**src/rtl/op1_stager.sv**
```systemverilog
// Operand-1 pipeline stage: picks register or immediate operand, assembles long
// immediates from prefix instructions, and registers the result behind valid/ready.
module op1_stager #(
    parameter int DW      = 8,
    parameter int IW      = 9,
    parameter int IMM_W   = 5,
    parameter int PFX_W   = 3,
    parameter int MAX_PFX = 1
) (
    input  logic          clk,
    input  logic          reset_n,
    input  logic          flush,
    input  logic          instr_valid,
    output logic          instr_ready,
    input  logic [IW-1:0] instr,
    input  logic          is_prefix,
    input  logic [1:0]    op1_sel,
    input  logic [DW-1:0] reg1_value,
    output logic          op1_valid,
    input  logic          op1_ready,
    output logic [DW-1:0] op1,
    output logic          pfx_err
);

    localparam int PFX_TOT = PFX_W * MAX_PFX;
    localparam int LW      = PFX_TOT + IMM_W;
    localparam int XW      = (LW > DW) ? LW : DW;
    localparam int CNT_W   = $clog2(MAX_PFX + 1);

    typedef enum logic [0:0] {IDLE, PFX} state_t;

    state_t             state, state_n;
    logic [PFX_TOT-1:0] pfx_reg, pfx_reg_n;
    logic [CNT_W-1:0]   pfx_cnt, pfx_cnt_n;
    logic [DW-1:0]      op1_n, sel_val;
    logic               op1_valid_n, pfx_err_n;
    logic               accept;
    logic [IMM_W-1:0]   imm;
    logic [XW-1:0]      long_imm;
    logic               unused_instr_bits;

    always_ff @(posedge clk) begin
        if (!reset_n) begin
            state     <= IDLE;
            pfx_reg   <= '0;
            pfx_cnt   <= '0;
            op1       <= '0;
            op1_valid <= 1'b0;
            pfx_err   <= 1'b0;
        end else begin
            state     <= state_n;
            pfx_reg   <= pfx_reg_n;
            pfx_cnt   <= pfx_cnt_n;
            op1       <= op1_n;
            op1_valid <= op1_valid_n;
            pfx_err   <= pfx_err_n;
        end
    end

    always_comb begin
        state_n           = state;
        pfx_reg_n         = pfx_reg;
        pfx_cnt_n         = pfx_cnt;
        op1_n             = op1;
        op1_valid_n       = op1_valid;
        pfx_err_n         = 1'b0;
        unused_instr_bits = ^instr;

        instr_ready = !flush && (!op1_valid || op1_ready);
        accept      = instr_valid && instr_ready;
        imm         = instr[IMM_W-1:0];
        // Zero-extend or truncate the prefix/immediate concatenation to DW.
        long_imm    = XW'({pfx_reg, imm});

        case (op1_sel)
            2'd0:    sel_val = reg1_value;
            2'd1:    sel_val = DW'(imm);
            2'd2:    sel_val = DW'($signed(imm));
            default: sel_val = long_imm[DW-1:0];
        endcase

        if (flush) begin
            op1_valid_n = 1'b0;
            pfx_reg_n   = '0;
            pfx_cnt_n   = '0;
            state_n     = IDLE;
        end else if (accept && is_prefix) begin
            // Newest chunk enters at the bottom; the oldest falls off the top when full.
            pfx_reg_n = PFX_TOT'({pfx_reg, instr[PFX_W-1:0]});
            if (pfx_cnt == CNT_W'(MAX_PFX))
                pfx_err_n = 1'b1;
            else
                pfx_cnt_n = pfx_cnt + CNT_W'(1);
            state_n = PFX;
            if (op1_ready)
                op1_valid_n = 1'b0;
        end else if (accept) begin
            op1_n       = sel_val;
            op1_valid_n = 1'b1;
            if (state == PFX && op1_sel != 2'd3)
                pfx_err_n = 1'b1;
            pfx_reg_n = '0;
            pfx_cnt_n = '0;
            state_n   = IDLE;
        end else if (op1_ready) begin
            op1_valid_n = 1'b0;
        end
    end

endmodule
```
**config.mk**
```make
export PLATFORM = asap7
export DESIGN_NAME = op1_stager
export DESIGN_NICKNAME = d
export VERILOG_FILES = /design/src/rtl/op1_stager.sv
export SDC_FILE = /design/constraint.sdc
export NUM_CORES = 1
export LEC_CHECK = 0
export ABC_AREA = 1
export BUFFER_PORTS_ARGS = -buffer_cell BUFx4_ASAP7_75t_R
export CAP_MARGIN = 5
export CORE_UTILIZATION = 40
export CORNER = TC
export DETAILED_ROUTE_END_ITERATION = 6
export HOLD_SLACK_MARGIN = 12.0
export PLACE_DENSITY = 0.63
export SYNTH_ARGS = -nofsm -noshare
export SYNTH_HDL_FRONTEND = slang
export SYNTH_SLANG_ARGS = --single-unit
```
**constraint.sdc**
```tcl
# times in ps, capacitances in fF
create_clock -name clk -period 610 [get_ports clk]
set_clock_uncertainty 15 [all_clocks]
set_input_delay 0 -clock clk [delete_from_list [all_inputs] [get_ports clk]]
set_output_delay 0 -clock clk [all_outputs]
set_load 3 [all_outputs]
```
==> flow_summary.yaml, run 1 <==
global_routing:
  top_usage_layer: "M3"
  grt_pass1_wl_um: 463
  grt_use_m3_pct: 11.9
  track_usage_pct: 5.80
  grt_max_degree: 14
  grt.overflow.total: 0
  use_m2_pct: 11.4
  m4_usage_pct: 1.65
  grt_pass1_vias: 1184
yosys:
  synthTopCellsByCount: "INVx1, DFFHQNx1, OAI21x1, NAND2x1, NAND3x1"
  synth_fp_nets: 137
  ys_types: 20
  netlist_area_um2: 14.0
  synth_area_leaders: "DFFHQNx1, OAI21x1, NAND3x1"
  synth_top_flop_cell: "DFFHQNx1"
  yosysTopAreaCell: "DFFHQNx1"
  synth_seq_cells: 14
  synthArstFlopShare_pct: 0
  synth_top_area_share_pct: 29.2
  ys_seq_area_share_pct: 29.2
  yosys_warnings: 1
  avgSynthCellArea_um2: 0.125
  synthCells: 112
  synth_most_common_cell: "INVx1"
pwr:
  pwr-share-seq_pct: 45.2
  swShare_pct: 30.6
  internal_power_mw: 0.0436
  combPwrFrac_pct: 33.6
  p_total_mw: 0.0629
  power_density_nw_per_um2: 2890
  ir_worst_vdd_mv: 1.74
  power.share.clock_pct: 21.3
  power_leakage_nw: 19.8
  p_switching_mw: 0.0193
drt:
  vias: 1108
  drt_pass1_iterations: 2
  post_drt_via_cell_ratio: 4.69
  antenna_left: 0
  drc: 0
  routed_wl_um: 262
  post_drt_wl_per_cell_um: 1.11
  drt_first_iter_violations: 1
run:
  max-cap-violations: 0
floorplanning:
  die_area_um2: 62.6
  dieHeight_um: 7.91
  start_util_pct: 42.2
  io_pins: 36
  core_um2: 33.1
  rows: 21
  fp.dieW_um: 7.91
sta:
  fin_ws_ps: 367
  finalHoldViolations: 0
  setup_tns_ps: 0
  slew_headroom_pct: 70.5
  tightest_slew_ps: 94.5
  fin_crit_ps: 243
  period_share_pct: 39.8
  setup_viol: 0
  rsz0062_at_grt: "no"
  drv_slew: 0
  max_freq_ghz: 4.12
critical_path:
  reg2reg_slack_ps: 367
  crit_path_end_kind: "register"
  slowest_stage: "DFFHQNx1"
  crit_arrival_ps: 268
  path_delay_family: "flip-flops"
  path_class: "reg -> reg"
  crit_top_cell: "BUFx2"
  slowest_delay_ps: 72
  crit_chain: "OAI21x1 -> NOR3x2 -> NAND2x1 -> BUFx2 -> AOI21x1 -> BUFx2"
  start_kind: "register"
  crit_required_ps: 635
  cp_max_fo: 10
  path_buf_inv: 2
clock_tree:
  cts_setup_buffers: 0
  cts.path.max_buffers: 2
  cts_tree: "done"
  cts_resized: 0
  clk_latency_ps: 42
  cts.sinks: 14
  root_buffer: "BUFx2"
  numCtsBuffers: 3
  clkTransAtPathRegs_ps: 24
  htreeDepth: 1
final_layout:
  largest_reg_flops: 8
  fill_cells: 192
  syn2layout_area_growth_pct: 56.2
  diodes: 0
  layout-drive-gt1-share_pct: 51.5
  final_cells: 236
  nets: 221
  final_core_util_pct: 66.0
placed_design:
  pre_cts_ws_ps: 383
  gp_congestion: 0.468
  place.detailed.hpwl_um: 190
  dpl.cell_count: 180
  numPortBuffers: 31
hold_path:
  min_path_type: "in -> reg"
outcome:
  status: "complete, no violations"
kinds of logic after synthesis:
kind of cell,after synthesis,synth area share [%]
AO/OA/AOI/OAI,25,21.2
AND/OR/NAND/NOR,41,36.2
buffers and inverters,32,13.4
flip-flops,14,29.2
cells in the final DEF (no fill, tap or decap), types with 2 or more instances in the layout:
cell type	count
NAND2x2	7
NOR2x1	8
AOI21x1	9
NOR2x2	2
DFFHQNx1	14
NAND2x1	11
BUFx2	56
OAI21x1	14
NAND3x1	10
BUFx4	31
INVx1	25
layer usage:
| layer | wire length (um) | up-vias |
|---|---|---|
| M3 | 126 | 38 |
| M6 | 0 | 0 |
| M5 | 17 | 0 |
| M2 | 98 | 544 |
| M1 | - | 507 |
| M7 | 0 | - |
| M4 | 20 | 19 |
worst paths after layout:
kind,start,to,cells past startpoint
max reg2reg,op1_valid$_SDFF_PP0_,op1[3]$_SDFFE_PN0P_,6
max,op1_valid$_SDFF_PP0_,op1[3]$_SDFFE_PN0P_,6
min reg2reg,state$_SDFFE_PP0P_,state$_SDFFE_PP0P_,1
min,instr_valid,state$_SDFFE_PP0P_,4
worst reg2reg max path, stage delays in order (launching register included):
cell and delay, ps:
DFFHQNx1 72, OAI21x1 41, NOR3x2 43, NAND2x1 20, BUFx2 21, AOI21x1 9
BUFx2 21
through the flow:
stage	hold WS, ps	instance area, um^2
after floorplan	-3.24	14.0
after global placement	17.2	17.7
after detailed placement	18.0	17.7
after CTS	18.7	21.8
after global routing	21.1	21.8
final	19.0	21.8
timing repair:
action                                 4_1_cts  5_1_grt
endpoints found under the hold margin       14        0
setup endpoints to repair                    0        0
hold buffers                                53        0
area by class of cell:
| class | instances | area (um^2) | area share, % |
|---|---|---|---|
| inverter | 27 | 1.24 | 5.68 |
| timing repair buffer | 84 | 7.03 | 32.2 |
| tap | 42 | 1.22 | 5.61 |
| clock buffer | 3 | 0.219 | 1.00 |
| sequential | 14 | 4.08 | 18.7 |
| multi-input combinational | 66 | 8.02 | 36.8 |
power by group through the flow:
stage | clock network (mW) | logic [mW] | registers (mW)
after floorplan | 0 | 0.0110 | 0.0296
after global placement | 0 | 0.0163 | 0.0296
after detailed placement | 0 | 0.0164 | 0.0296
after CTS | 0.0136 | 0.0212 | 0.0284
after global routing | 0.0141 | 0.0220 | 0.0285
final | 0.0134 | 0.0211 | 0.0284
No activity file was read; power rests on OpenSTA's default activity.
==> run 2, diff against run 1 <==
Settings changed: PLACE_DENSITY 0.63 to 0.66.
Clock period 610 ps to 200 ps, I/O delays scaled along.
==> run 2 against run 1 <==
  * The flow now finishes with violations (negative setup slack)
  * Fmax up 19%
  * Register-to-register slack worse by 370 ps
  * Routed wire length up 1.9%
  * Final cell count down 0.42%
  * Largest cell class unchanged
  * Highest routed layer unchanged
==> flow_summary.yaml, run 2 (synthesis gave the netlist of run 1 again) <==
critical_path:
  path_class: "reg -> reg"
  start_kind: "register"
  crit_required_ps: 215
  cp_max_fo: 9
  crit_arrival_ps: 218
  crit_path_end_kind: "register"
clock_tree:
  numCtsBuffers: 3
  clk_latency_ps: 42
  cts_tree: "done"
  htreeDepth: 1
  cts.sinks: 14
  root_buffer: "BUFx2"
  cts_resized: 0
  clkTransAtPathRegs_ps: 25
  cts.path.max_buffers: 2
pwr:
  power_leakage_nw: 19.4
  p_total_mw: 0.195
  power_density_nw_per_um2: 8900
  ir_worst_vdd_mv: 6.32
final_layout:
  final_core_util_pct: 66.1
  fill_cells: 202
  diodes: 0
  largest_reg_flops: 8
  mostFrequentLayoutCell: "BUFx2"
  layout-drive-gt1-share_pct: 51.3
  most-common-layout-cells: "BUFx2, BUFx4, INVx1"
  syn2layout_area_growth_pct: 56.5
  nets: 220
  regArea_um2: 4.08
  multiInputGateArea_um2: 8.02
outcome:
  violations: "negative setup slack"
  status: "finished, violations left"
global_routing:
  grt_pass1_vias: 1195
  grt_pass1_wl_um: 476
  grt_max_degree: 11
  track_usage_pct: 6.15
  grt.overflow.total: 0
sta:
  tightest_slew_ps: 60.0
  fin_crit_ps: 203
  finalHoldViolations: 0
  max_freq_ghz: 4.92
  drv_slew: 0
  setup_viol: 8
  rsz0062_at_grt: "yes"
  fin_ws_ps: -3.25
  slew_headroom_pct: 81.3
  period_share_pct: 102
  whs_ps: 11.8
run:
  max-cap-violations: 0
floorplanning:
  dieHeight_um: 7.91
  fp.dieW_um: 7.91
  io_pins: 36
  rows: 21
  core_um2: 33.1
  die_area_um2: 62.6
  start_util_pct: 42.2
drt:
  vias: 1133
  antenna_left: 0
  drt_first_iter_violations: 25
  drt_pass1_iterations: 2
  routed_wl_um: 267
  post_drt_via_cell_ratio: 4.82
  post_drt_wl_per_cell_um: 1.14
  drc: 0
placed_design:
  gp_congestion: 0.458
  numPortBuffers: 31
  place.detailed.hpwl_um: 198
hold_path:
  min_path_type: "in -> reg"
==> run 2: cell types whose count changed in the layout (fill, tap and decap cells not counted) <==
cell    before  now
BUFx6f       0    1
BUFx3        0    3
BUFx2       56   51
==> run 2: final cells by class <==
class	instances	share of cell area (%)
Multi-Input combinational cell	66	36.7
Timing Repair Buffer	83	32.4
Sequential cell	14	18.7
Inverter	27	5.67
Tap cell	42	5.60
Clock buffer	3	1.00
==> run 2: path summary, 6_finish.rpt <==
kind / start / depth (start not counted) / slack, ps / end
max: op1_valid$_SDFF_PP0_ / 6 / -3 / op1[0]$_SDFFE_PN0P_
max reg2reg: op1_valid$_SDFF_PP0_ / 6 / -3 / op1[0]$_SDFFE_PN0P_
min: instr[0] / 5 / 12 / pfx_reg[0]$_SDFFE_PP0P_
min reg2reg: state$_SDFFE_PP0P_ / 1 / 44 / state$_SDFFE_PP0P_
==> run 2: worst max-delay path, cell delays in order, from the launching register on <==
cell and delay (ps):
DFFHQNx1 62, BUFx3 27, INVx4 7, AOI21x1 13, NAND2x2 34, OAI21x1 18, AOI21x1 13
==> run 2: repair_timing <==
item / 4_1_cts / 5_1_grt
setup buffers: 0 / 0
endpoints found under the hold margin: 14 / 0
setup endpoints to repair: 9 / 13
pin swaps: 2 / 8
gates cloned: 0 / 0
hold buffers: 48 / 0
==> run 2: through the flow <==
stage	worst slack (ps)	TNS [ps]	instance area (um^2)	instances
finish	-3.25	-20.4	21.9	235
global route	-12.1	-100	21.9	235
CTS	-5.22	-38.7	21.9	235
detailed placement	-6.95	-45.7	18.1	184
global placement	-2.73	-15.6	18.1	184
floorplan	-13.0	-86.4	14.0	112
==> run 2: per-layer routing <==
layer	track usage [%]	vias up	wire length [um]
M5	3.50	0	14
M1	-	505	-
M6	0	0	0
M2	12.2	569	103
M4	2.13	16	22
M7	0	-	0
M3	12.3	43	126
==> run 2: where the power goes <==
part	leakage [nW]	internal [mW]	switching (mW)
Clock	0.205	0.0156	0.0255
Combinational	16.1	0.0337	0.0333
Sequential	3.09	0.0857	0.000794
==> run 3, diff against run 2 <==
Settings changed: CAP_MARGIN 5 to 20, CTS_BUF_LIST set to BUFx8_ASAP7_75t_R.
==> run 3 against run 2 <==
  * Utilization decreased by 1.3 points
  * Final cell count shrank 4.3%
  * First-iteration DRC count decreased by 52%
  * Clock power rose by 88%
  * Sequential power increased by 2%
  * Critical path depth decreased by 2
  * Clock-buffer cell count unchanged
  * Design area decreased by 1.9%
  * Sequential share of layout area grew 0.37 points
  * Die area did not move
  * Global-route usage decreased by 0.32 points
  * Worst hold slack better by 0.54 ps
  * The run still ends with negative setup slack unresolved
==> flow_summary.yaml, run 3 (synthesis gave the netlist of run 1 again) <==
pwr:
  power_leakage_nw: 19.1
  power_density_nw_per_um2: 10700
  power.share.clock_pct: 33.7
  p_total_mw: 0.229
  combPwrFrac_pct: 27.9
  p_switching_mw: 0.0595
  pwr-share-seq_pct: 38.4
  internal_power_mw: 0.169
  swShare_pct: 26.0
  ir_worst_vdd_mv: 7.73
sta:
  finalHoldViolations: 0
  fin_ws_ps: -1.15
  fin_crit_ps: 201
  setup_tns_ps: -1.15
  max_freq_ghz: 4.97
  period_share_pct: 101
  tightest_slew_ps: 60.2
  setup_viol: 1
  rsz0062_at_grt: "yes"
  drv_slew: 0
  slew_headroom_pct: 81.2
final_layout:
  diodes: 0
  layout-drive-gt1-share_pct: 48.6
  nets: 210
  fill_cells: 202
  syn2layout_area_growth_pct: 53.4
  mostFrequentLayoutCell: "BUFx2"
  largest_reg_flops: 8
  final_cells: 225
  most-common-layout-cells: "BUFx2, BUFx4, INVx1"
floorplanning:
  core_um2: 33.1
  rows: 21
  die_area_um2: 62.6
  fp.dieW_um: 7.91
  dieHeight_um: 7.91
  start_util_pct: 42.2
  io_pins: 36
placed_design:
  pre_cts_ws_ps: -6.95
  numPortBuffers: 31
  gp_congestion: 0.458
  place.detailed.hpwl_um: 198
  dpl.cell_count: 184
global_routing:
  grt_max_degree: 11
  grt_pass1_vias: 1138
  grt_pass1_wl_um: 451
  grt.overflow.total: 0
  track_usage_pct: 5.82
critical_path:
  timing.rr.end: "op1[2]$_SDFFE_PN0P_"
  cp_max_fo: 3
  r2r_cells: 6
  cp-startpoint: "op1_valid$_SDFF_PP0_"
  start_kind: "register"
  reg2reg_slack_ps: 0.2
  crit_path_end_kind: "primary output"
  crit_required_ps: 185
  crit_arrival_ps: 186
  regToRegStartpoint: "op1_valid$_SDFF_PP0_"
  path_class: "reg -> out"
clock_tree:
  cts_tree: "done"
  cts.sinks: 14
  numCtsBuffers: 3
  cts.path.max_buffers: 2
  clk_latency_ps: 43
  clkTransAtPathRegs_ps: 12
  htreeDepth: 1
  cts_resized: 0
  root_buffer: "BUFx8"
hold_path:
  min_path_type: "in -> reg"
  holdPathEnd: "op1[1]$_SDFFE_PN0P_"
  whs_path_depth: 6
  hold_start: "reg1_value[1]"
drt:
  post_drt_via_cell_ratio: 4.87
  antenna_left: 0
  post_drt_wl_per_cell_um: 1.12
  vias: 1096
  drt_first_iter_violations: 12
  drt_pass1_iterations: 2
  routed_wl_um: 252
  drc: 0
outcome:
  violations: "negative setup slack"
  status: "finished, violations left"
run:
  max-cap-violations: 0
[run 3: metal layers]
layer	routed length, um	vias to the layer above	track usage (%)	share of wire [%]
M4	22	17	2.13	8.7
M5	15	0	3.71	6.0
M2	98	550	11.8	39
M3	115	44	11.2	46
M6	0	0	0	0
M1	-	485	-	-
M7	0	-	0	0
[run 3: area by class of cell]
type                       count  area (um^2)  share of cell area (%)
multi-input combinational     66         8.02                    37.4
timing repair buffer          73         6.34                    29.6
sequential                    14         4.08                    19.0
inverter                      27         1.24                    5.78
tap                           42         1.22                    5.71
clock buffer                   3        0.525                    2.45
[run 3: worst max path at each step]
stage	end	slack [ps]	cells past startpoint
finish	instr_ready	-1	4
global placement	op1[4]$_SDFFE_PN0P_	-3	6
detailed placement	op1[1]$_SDFFE_PN0P_	-7	6
CTS	instr_ready	-2	4
floorplan	op1[5]$_SDFFE_PN0P_	-13	5
global route	instr_ready	-9	4
[run 3: power groups by stage]
stage               Clock [mW]  Combinational (mW)  Sequential, mW
floorplan                    0              0.0336          0.0901
finish                  0.0771              0.0639          0.0879
global route            0.0818              0.0669          0.0879
CTS                     0.0787              0.0644          0.0879
global placement             0              0.0513          0.0901
detailed placement           0              0.0517          0.0901
[run 3: worst max-delay path: stages, from the launching register on]
cell and delay, ps:
DFFHQNx1 59, BUFx3 25, INVx4 7, AOI21x1 18, BUFx4 33
[run 3: timing repair]
action,in CTS,in global routing
hold buffers,38,0
pin swaps,2,3
setup buffers,0,0
hold endpoints to repair,14,0
endpoints found under the setup margin,8,10
[run 3: metrics by stage]
step	instance area [um^2]	hold slack, ps	utilization (%)
final	21.4	12.4	64.8
after global routing	21.4	13.7	64.8
after CTS	21.4	12.4	64.8
after detailed placement	18.1	17.6	54.9
after global placement	18.1	17.2	54.9
after floorplan	14.0	-2.71	-
